<file path="src/rtl/debouncer_multi.sv">
// ----------------------------------------------------------------------------
// debouncer_multi
//
// Multi-channel switch debouncer. Each of the N_CH raw switch inputs passes
// through a SYNC_STAGES-deep synchroniser. It then goes through a four-state
// stability FSM with a saturating run counter. The FSM drives a clean level,
// one-cycle rise/fall event pulses and a toggle latch. All outputs come
// straight from flops, so there is no combinational path from sw_i to any
// output.
//
// Ports:
//   clk           system clock
//   rst           asynchronous active-high reset
//   sw_i          [N_CH]  raw asynchronous switch inputs
//   cfg_cycles_i  [CNT_W] stable-sample threshold (0 behaves as 1), read
//                         every cycle
//   db_o          [N_CH]  debounced level per channel
//   rise_o        [N_CH]  one-cycle pulse on the cycle db_o goes 0->1
//   fall_o        [N_CH]  one-cycle pulse on the cycle db_o goes 1->0
//   toggle_o      [N_CH]  flips on every rise_o of its channel
//   busy_o                high while any channel is checking a new level
// ----------------------------------------------------------------------------
module debouncer_multi #(
    parameter int   N_CH        = 4,
    parameter int   CNT_W       = 16,
    parameter int   SYNC_STAGES = 2,
    parameter logic INIT_LEVEL  = 1'b0
) (
    input  logic             clk,
    input  logic             rst,
    input  logic [N_CH-1:0]  sw_i,
    input  logic [CNT_W-1:0] cfg_cycles_i,
    output logic [N_CH-1:0]  db_o,
    output logic [N_CH-1:0]  rise_o,
    output logic [N_CH-1:0]  fall_o,
    output logic [N_CH-1:0]  toggle_o,
    output logic             busy_o
);

    typedef enum logic [1:0] {
        STABLE_LO = 2'd0,
        CHECK_HI  = 2'd1,
        STABLE_HI = 2'd2,
        CHECK_LO  = 2'd3
    } state_t;

    localparam state_t RESET_STATE = INIT_LEVEL ? STABLE_HI : STABLE_LO;

    // The counter holds the number of matching samples seen *before* the
    // current one. A level is therefore accepted once cnt >= thr-1, which
    // counts the sample being evaluated now. A zero threshold is treated as
    // one, so thr-1 is 0 in both cases and never underflows.
    logic [CNT_W-1:0] w_thrMinus1;
    assign w_thrMinus1 = (cfg_cycles_i == '0) ? '0 : cfg_cycles_i - CNT_W'(1);

    logic [N_CH-1:0] w_checkNext;

    genvar ch;
    generate
        for (ch = 0; ch < N_CH; ch++) begin : g_ch
            logic [SYNC_STAGES-1:0] r_sync;
            logic                   w_swS;
            state_t                 r_state;
            state_t                 w_stateNext;
            logic [CNT_W-1:0]       r_cnt;
            logic [CNT_W-1:0]       w_cntNext;
            logic [CNT_W-1:0]       w_cntInc;
            logic                   w_thrReached;
            logic                   r_db;
            logic                   w_dbNext;
            logic                   r_rise;
            logic                   w_riseNext;
            logic                   r_fall;
            logic                   w_fallNext;
            logic                   r_tog;
            logic                   w_togNext;

            // Synchroniser shift chain; the MSB is the settled sample.
            always_ff @(posedge clk or posedge rst) begin
                if (rst) begin
                    r_sync <= {SYNC_STAGES{INIT_LEVEL}};
                end else begin
                    r_sync <= {r_sync[SYNC_STAGES-2:0], sw_i[ch]};
                end
            end

            assign w_swS        = r_sync[SYNC_STAGES-1];
            // Saturate rather than wrap so that a huge threshold cannot be
            // met by accident after an overflow.
            assign w_cntInc     = (r_cnt == '1) ? r_cnt : r_cnt + CNT_W'(1);
            assign w_thrReached = (r_cnt >= w_thrMinus1);

            // Next-state, counter and registered-output logic of the
            // channel's stability FSM.
            always_comb begin
                w_stateNext = r_state;
                w_cntNext   = r_cnt;
                w_dbNext    = r_db;
                w_riseNext  = 1'b0;
                w_fallNext  = 1'b0;
                w_togNext   = r_tog;

                unique case (r_state)
                    STABLE_LO: begin
                        if (w_swS) begin
                            if (w_thrMinus1 == '0) begin
                                w_stateNext = STABLE_HI;
                                w_dbNext    = 1'b1;
                                w_riseNext  = 1'b1;
                                w_togNext   = ~r_tog;
                                w_cntNext   = '0;
                            end else begin
                                w_stateNext = CHECK_HI;
                                w_cntNext   = CNT_W'(1);
                            end
                        end
                    end
                    CHECK_HI: begin
                        if (!w_swS) begin
                            w_stateNext = STABLE_LO;
                            w_cntNext   = '0;
                        end else if (w_thrReached) begin
                            w_stateNext = STABLE_HI;
                            w_dbNext    = 1'b1;
                            w_riseNext  = 1'b1;
                            w_togNext   = ~r_tog;
                            w_cntNext   = '0;
                        end else begin
                            w_cntNext   = w_cntInc;
                        end
                    end
                    STABLE_HI: begin
                        if (!w_swS) begin
                            if (w_thrMinus1 == '0) begin
                                w_stateNext = STABLE_LO;
                                w_dbNext    = 1'b0;
                                w_fallNext  = 1'b1;
                                w_cntNext   = '0;
                            end else begin
                                w_stateNext = CHECK_LO;
                                w_cntNext   = CNT_W'(1);
                            end
                        end
                    end
                    CHECK_LO: begin
                        if (w_swS) begin
                            w_stateNext = STABLE_HI;
                            w_cntNext   = '0;
                        end else if (w_thrReached) begin
                            w_stateNext = STABLE_LO;
                            w_dbNext    = 1'b0;
                            w_fallNext  = 1'b1;
                            w_cntNext   = '0;
                        end else begin
                            w_cntNext   = w_cntInc;
                        end
                    end
                    default: begin
                        w_stateNext = RESET_STATE;
                        w_cntNext   = '0;
                    end
                endcase
            end

            // State, counter and output registers of the channel.
            always_ff @(posedge clk or posedge rst) begin
                if (rst) begin
                    r_state <= RESET_STATE;
                    r_cnt   <= '0;
                    r_db    <= INIT_LEVEL;
                    r_rise  <= 1'b0;
                    r_fall  <= 1'b0;
                    r_tog   <= 1'b0;
                end else begin
                    r_state <= w_stateNext;
                    r_cnt   <= w_cntNext;
                    r_db    <= w_dbNext;
                    r_rise  <= w_riseNext;
                    r_fall  <= w_fallNext;
                    r_tog   <= w_togNext;
                end
            end

            assign w_checkNext[ch] = (w_stateNext == CHECK_HI) ||
                                     (w_stateNext == CHECK_LO);
            assign db_o[ch]        = r_db;
            assign rise_o[ch]      = r_rise;
            assign fall_o[ch]      = r_fall;
            assign toggle_o[ch]    = r_tog;
        end
    endgenerate

    // busy is loaded from the next-state decode, so it is a flop that stays
    // aligned with the state registers rather than lagging them by a cycle.
    logic r_busy;
    always_ff @(posedge clk or posedge rst) begin
        if (rst) begin
            r_busy <= 1'b0;
        end else begin
            r_busy <= |w_checkNext;
        end
    end

    assign busy_o = r_busy;

endmodule

</file>
<file path="config.mk">
export PLATFORM = asap7
export DESIGN_NAME = debouncer_multi
export DESIGN_NICKNAME = d
export VERILOG_FILES = /design/src/rtl/debouncer_multi.sv
export SDC_FILE = /design/constraint.sdc
export NUM_CORES = 1
export LEC_CHECK = 0
export ABC_CLOCK_PERIOD_IN_PS = 280
export BUFFER_PORTS_ARGS = -buffer_cell BUFx2_ASAP7_75t_R
export CELL_PAD_IN_SITES_DETAIL_PLACEMENT = 1
export CELL_PAD_IN_SITES_GLOBAL_PLACEMENT = 1
export CORE_AREA = 1 1 16.9 17.1
export CORNER = BC
export DETAILED_ROUTE_END_ITERATION = 8
export DIE_AREA = 0 0 17.9 18.1
export PLACE_DENSITY_LB_ADDON = 0.1
export SYNTH_ARGS = -nofsm -noshare
export SYNTH_HDL_FRONTEND = slang
export SYNTH_SLANG_ARGS = --single-unit
</file>
<file path="constraint.sdc">
# times in ps, capacitances in fF
create_clock -name clk -period 280 [get_ports clk]
set_clock_uncertainty 10 [all_clocks]
set_input_delay 0 -clock clk [delete_from_list [all_inputs] [get_ports clk]]
set_output_delay 0 -clock clk [all_outputs]
set_load 10 [all_outputs]
</file>
==> results.md, run 1 <==
- Outcome: finished, violations left
- Violated checks: negative setup slack
- Fill count: 1893
- Max FO, Critical Path: 7
- Startpoint Class: register
- Final min period: 290 ps
- First-pass detailed-route iteration total: 4
- Max-cap check violation count: 0
- Final Hold Fails: 0
- Post-synthesis sequential area ratio: 0.322
- Worst reg2reg startpoint: g_ch[1].r_cnt[14]$_DFFE_PP0P_
- Post-synth top area cell: DFFASRHQNx1
- Vias: 9145
- Hold Crit Depth: 7
- DRC viols: 0
- WP data required: 319 ps
- Leak: 83.4 nW
- Yosys top cell area share: 0.322
- Maximum VDD drop: 7.76 mV
- Design Power: 2.12 mW
- CTS clock-pin slew for the worst setup and hold paths: 29 ps
- Chip width: 17.9 um
- Yosys reg bits: 97
- CTS sink count: 97
- Hold crit path type: input port to register
- Site Rows: 59
- Htree depth: 3
- IO Pins: 39
- Worst hold slack: 5.30 ps
- Fraction of layout cells with a size suffix above 1: 0.415
- Vias in the first global route: 8495
- Max Clk Rate: 3.45 GHz
- Slew HR: 0.598
- IO Port Bufs: 38
- CP max stage cell: DFFASRHQNx1
- GP Congestion: 0.585
- Yosys Warn Count: 1
- Vias/cell: 7.18
- Most frequent cells in the layout: BUFx3, INVx1, DFFASRHQNx1, TIEHIx1, BUFx2
- Die Y: 18.1 um
- Effective utilization at floorplan: 0.452
- CP Cell Sequence: BUFx6f, NOR2x2, AO21x1, OR5x1, OR3x1, OR3x1, OR4x1, OA211x2, BUFx6f, AO21x1, AO32x1
- Final worst slack: -9.63 ps
- Global-route wire length before repair: 4270 um
- Worst reg-to-reg setup slack: -10 ps
- Final cycle utilization of the critical path: 1.03
- Final nets: 1173
- Hold Path Origin: sw_i[3]
- Final Instance Area: 140 um^2
- Reg2reg path depth: 11
- Die Footprint: 324 um^2
- Clk root buf: BUFx4
- Congestion Overflow GR: 0
- Pwr Density: 15100 mW/mm^2
- Area post-placement: 133 um^2
- Largest net degree at the start of global routing: 40
- All-Layer GR Usage: 0.102
- Cts bufs inserted: 9
- CTS max path bufs: 2
- Core area: 252 um^2
- Setup violators final: 18
- Worst path buffer plus inverter count: 2
- Iter 0 DRT Violations: 229
- DR WL/cell: 2.14 um
- Crit path max-delay family: simple AND/OR/NAND/NOR gates
- Top_reg_cell synth: DFFASRHQNx1
- CTS tree: done
- # diodes: 0
- Distinct cells, synth: 45
- RSZ-0062 raised after global routing: true
- Fraction of registers with async set/reset: 1.00
- Worst r2r dst: g_ch[1].r_cnt[8]$_DFFE_PP0P_
- CP peak stage delay: 45 ps
- Arrival time of the worst setup path: 329 ps
- Max-slew violation count: 0
- Later-pin clock latency in the skew report: 53 ps
- Most common cell after layout, fill and taps aside: BUFx3
- Area contributors post-synth: DFFASRHQNx1, AO21x1, XNOR2x2
- Crit path capture type: register
- Worst Max-Slew Pin Slew: 129 ps
- Syn avg cell area: 0.130 um^2
- ANT nets after route: 0
- DP HPWL: 2080 um
- Routed WL: 2730 um
- Worst hold path endpoint: g_ch[3].r_sync[0]$_DFF_PP0_
- WS Path Type: register to register
- Mapped Area: 114 um^2
- Cells after Synth: 876
- P&R area growth vs syn: 22.9%
[sequential cells by signal (all words and copies together) (netlist names)]
name          count
g_ch.r_cnt       64
g_ch.r_state      8
g_ch.r_sync       8
g_ch.r_db         4
g_ch.r_fall       4
g_ch.r_rise       4
g_ch.r_tog        4
busy_o            1
[synth_stat cells, types with 2 or more instances]
master and instances:
INVx1 102, DFFASRHQNx1 97, AO21x1 66, BUFx2 57, OR3x1 54, NOR2x1 44, OA21x2 43, AND2x2 41
AND3x1 37, NAND2x1 34, XNOR2x2 34, OR4x1 32, OA211x2 26, OR2x2 22, OAI21x1 21, AO32x1 13
OR5x1 13, AO221x1 12, MAJx2 12, AOI21x1 11, NOR3x1 11, BUFx3 9, AND4x1 8, AOI211x1 8
OA31x2 8, XOR2x2 8, OA22x2 7, AO22x1 5, AO31x2 5, BUFx6f 5, OAI22x1 5, AND5x1 4
AO211x2 4, AOI221x1 3, AOI22x1 3, NAND3x1 2, OA222x2 2
[metrics by stage]
step,setup WS (ps),cells,util,TNS (ps)
final,-9.63,1274,0.556,-85.3
after global routing,-14.5,1274,0.556,-193
after CTS,-6.76,1256,0.548,-43.8
after detailed placement,-34.2,1209,0.530,-1912
after global placement,-31.5,1209,0.530,-1672
after floorplan,-29.6,972,-,-1276
[worst min-delay path: stages]
cell,delay [ps]
BUFx2,11
BUFx2,12
BUFx2,12
BUFx2,12
BUFx2,12
BUFx2,12
BUFx2,12
[report_power, final]
part           total [mW]  switching (mW)  internal (mW)
Combinational        1.26           0.658          0.598
Sequential          0.538          0.0673          0.470
Clock               0.329           0.214          0.114
[timing repair]
item,in CTS,in global routing
gates resized for setup,1,10
hold buffers,29,0
endpoints found under the hold margin,43,0
pin swaps,6,27
setup buffers,2,18
setup endpoints to repair,17,38
[routing by layer]
layer  part of all wire  routed length (um)  up-vias  GRT usage
M1                    -                   -     3540          -
M2                 0.42                1160     5279      0.251
M3                 0.51                1380      303      0.213
M4                0.059                 161       23     0.0155
M5               0.0088                  24        0     0.0131
M6                    0                   0        0          0
M7                    0                   0        -          0
[cell families (layout without fill, tap and decap cells)]
| logic type | count (synthesis) | in the layout | share of synthesized area |
|---|---|---|---|
| adders and majority gates | 12 | 12 | 0.0138 |
| DFF | 97 | 97 | 0.322 |
| and+or+nand+nor | 304 | 304 | 0.252 |
| other | 1 | 97 | 0.000384 |
| xor gates and xnor gates | 43 | 43 | 0.0606 |
| AOI/OAI and AO/OA | 245 | 245 | 0.261 |
| buffers and inverters | 174 | 358 | 0.0899 |
[worst max path at each step]
stage,depth (start not counted),startpoint,end,slack [ps]
global placement,12,cfg_cycles_i[3],g_ch[1].r_cnt[8]$_DFFE_PP0P_,-32
detailed placement,13,cfg_cycles_i[3],g_ch[1].r_cnt[4]$_DFFE_PP0P_,-34
CTS,11,g_ch[1].r_cnt[14]$_DFFE_PP0P_,g_ch[1].r_db$_DFFE_PP0P_,-7
finish,11,g_ch[1].r_cnt[14]$_DFFE_PP0P_,g_ch[1].r_cnt[8]$_DFFE_PP0P_,-10
floorplan,13,cfg_cycles_i[1],g_ch[0].r_tog$_DFFE_PP0P_,-30
global route,11,g_ch[1].r_cnt[14]$_DFFE_PP0P_,g_ch[1].r_db$_DFFE_PP0P_,-14
[final cells by class]
class,count,area [um^2],area share
clock inverters,6,1.27,0.00905
inverters,102,4.49,0.0320
well taps,118,3.44,0.0246
repair buffers,240,21.4,0.152
tie cells,97,4.24,0.0303
multi-input cells,604,67.5,0.481
flip-flops and latches,97,36.8,0.262
clock buffers,10,1.09,0.00780
No activity file was read; power rests on OpenSTA's default activity.
==> run 2: changes to the inputs <==
ABC_CLOCK_PERIOD_IN_PS = 350   (was 280)
CORE_AREA = 1 1 15.7 15.9   (was 1 1 16.9 17.1)
DIE_AREA = 0 0 16.7 16.9   (was 0 0 17.9 18.1)
clock period = 350 ps   (was 280 ps; I/O delays follow)
==> run 2 against run 1 <==
Net effect:
- the flow now finishes without violations
- first-iteration DRC count fell by 20%
- non-clock buffer count fell by 138
- final area decreased by 10%
- clock power is 21% lower
- sequential cell count unchanged
- final cell count shrank 12%
- worst hold slack worse by 1.4 ps
- critical path type unchanged
==> results.md, run 2 (synthesized netlist as in run 1, its figures left out) <==
- Outcome: complete, no violations
- Hold Path Origin: sw_i[1]
- Max FO, Critical Path: 5
- Iter 0 DRT Violations: 184
- Arrival time of the worst setup path: 355 ps
- Htree depth: 3
- Crit path max-delay family: simple AND/OR/NAND/NOR gates
- Finished Layout Cells: 1126
- P&R area growth vs syn: 10.4%
- Reg2reg path depth: 9
- Cells after DPL: 1082
- WP depth: 9
- Setup slack at placement: 8.28 ps
- DP HPWL: 2000 um
- First-pass detailed-route iteration total: 4
- Worst reg2reg startpoint: g_ch[0].r_cnt[5]$_DFFE_PP0P_
- GP Congestion: 0.589
- Most frequent CP cell: OR4x1
- Vias in the first global route: 8429
- Core area: 213 um^2
- Max-cap check violation count: 0
- Largest register by flop count: g_ch.r_cnt
- CTS max path bufs: 2
- CTS sink count: 97
- Global-route wire length before repair: 4190 um
- Sequential share of power: 0.292
- Hold crit path type: input port to register
- Vias/cell: 7.75
- Worst hold slack: 3.87 ps
- Most frequent cells in the layout: INVx1, DFFASRHQNx1, TIEHIx1
- Later-pin clock latency in the skew report: 54 ps
- Comb power frac: 0.536
- Clock power share: 0.172
- Cts bufs inserted: 9
- Chip width: 16.7 um
- DR WL/cell: 2.33 um
- Leak: 66.6 nW
- Internal power: 800 uW
- Largest net degree at the start of global routing: 51
- Site Rows: 54
- Pwr Density: 12000 mW/mm^2
- Final Hold Fails: 0
- Most common cell after layout, fill and taps aside: INVx1
- Worst r2r dst: g_ch[0].r_cnt[4]$_DFFE_PP0P_
- CP Cell Sequence: OR3x1, OR4x1, OR5x1, OR4x1, NOR2x1, OR4x1, NOR2x1, XNOR2x2, AO32x1
- CP max stage cell: DFFASRHQNx1
- Max-slew violation count: 0
- CP Launch Point: g_ch[0].r_cnt[5]$_DFFE_PP0P_
- Largest registers: g_ch.r_cnt (64), g_ch.r_state (8), g_ch.r_sync (8)
- Effective utilization at floorplan: 0.535
- Clk root buf: BUFx4
- Hold Crit Depth: 7
- Final setup TNS: 0 ps
- CTS tree: done
- Final worst slack: 23.3 ps
- # diodes: 0
- WS Path Type: register to register
- Die Footprint: 282 um^2
- CTS clock-pin slew for the worst setup and hold paths: 28 ps
- WP data required: 379 ps
- Worst reg-to-reg setup slack: 23 ps
- Setup violators final: 0
- Final min period: 327 ps
- Worst Max-Slew Pin Slew: 184 ps
- Net Sw Power: 708 uW
- Worst hold path endpoint: g_ch[1].r_sync[0]$_DFF_PP0_
- Maximum VDD drop: 4.37 mV
- Die Y: 16.9 um
- IO Port Bufs: 38
- Vias: 8726
- Crit path capture type: register
- Routed WL: 2620 um
- Switching share of power: 0.469
- Final cycle utilization of the critical path: 0.933
- Final nets: 1035
- Max reg flops: 64
- Congestion Overflow GR: 0
- Startpoint Class: register
- DRC viols: 0
- RSZ-0062 raised after global routing: false
- CP peak stage delay: 56 ps
- All-Layer GR Usage: 0.113
- IO Pins: 39
- Fraction of layout cells with a size suffix above 1: 0.330
- Slew HR: 0.423
- Worst path buffer plus inverter count: 0
- Post_cts resized: 0
- Max Clk Rate: 3.06 GHz
- ANT nets after route: 0
## run 2: cell count changes in the layout (fill, tap and decap cells not counted), sizes merged
cell	before	now
BUF	250	112
CKINVDC	3	2
INV	105	106
## run 2: cell type report
cell class                      count  area, um^2
Tie cell                           97        4.24
Tap cell                          108        3.15
Clock inverter                      6        1.06
Sequential cell                    97        36.8
Fill cell                        1585        87.5
Inverter                          102        4.48
Multi-Input combinational cell    604        67.0
Clock buffer                       10        1.09
Timing Repair Buffer              102        8.08
## run 2: worst min-delay path, delay by kind of cell
kind	cells	cell delay (ps)
buf+inv	7	83
## run 2: repair_timing
item	4_1_cts	5_1_grt
setup buffers	0	0
hold buffers	28	0
hold endpoints to repair	53	0
## run 2: metrics by stage
stage / utilization / cell area [um^2] / power [mW]
floorplan: - / 118 / 1.17
global placement: 0.570 / 122 / 1.23
detailed placement: 0.570 / 122 / 1.25
CTS: 0.590 / 126 / 1.51
global route: 0.590 / 126 / 1.56
finish: 0.590 / 126 / 1.51
## run 2: power groups by stage
stage               registers, mW  logic, mW  clock network [mW]
floorplan                   0.444      0.728                   0
global placement            0.448      0.781                   0
detailed placement          0.450      0.797                   0
CTS                         0.441      0.806               0.262
global route                0.446      0.842               0.273
finish                      0.440      0.809               0.259
## run 2: per-layer routing
layer  share of wire  up-vias  wire length (um)  GRT usage
M7                 0        -                 0          0
M5             0.014        0                36     0.0195
M6                 0        0                 0          0
M3              0.53      462              1380      0.247
M1                 -     3264                 -          -
M4             0.081       36               211     0.0224
M2              0.38     4964               993      0.260
## run 2: how the worst max path moves through the flow
stage	to	slack, ps
floorplan	g_ch[0].r_tog$_DFFE_PP0P_	28
global placement	g_ch[3].r_cnt[1]$_DFFE_PP0P_	16
detailed placement	g_ch[3].r_cnt[6]$_DFFE_PP0P_	8
CTS	g_ch[0].r_cnt[4]$_DFFE_PP0P_	26
global route	g_ch[0].r_cnt[4]$_DFFE_PP0P_	19
finish	g_ch[0].r_cnt[4]$_DFFE_PP0P_	23
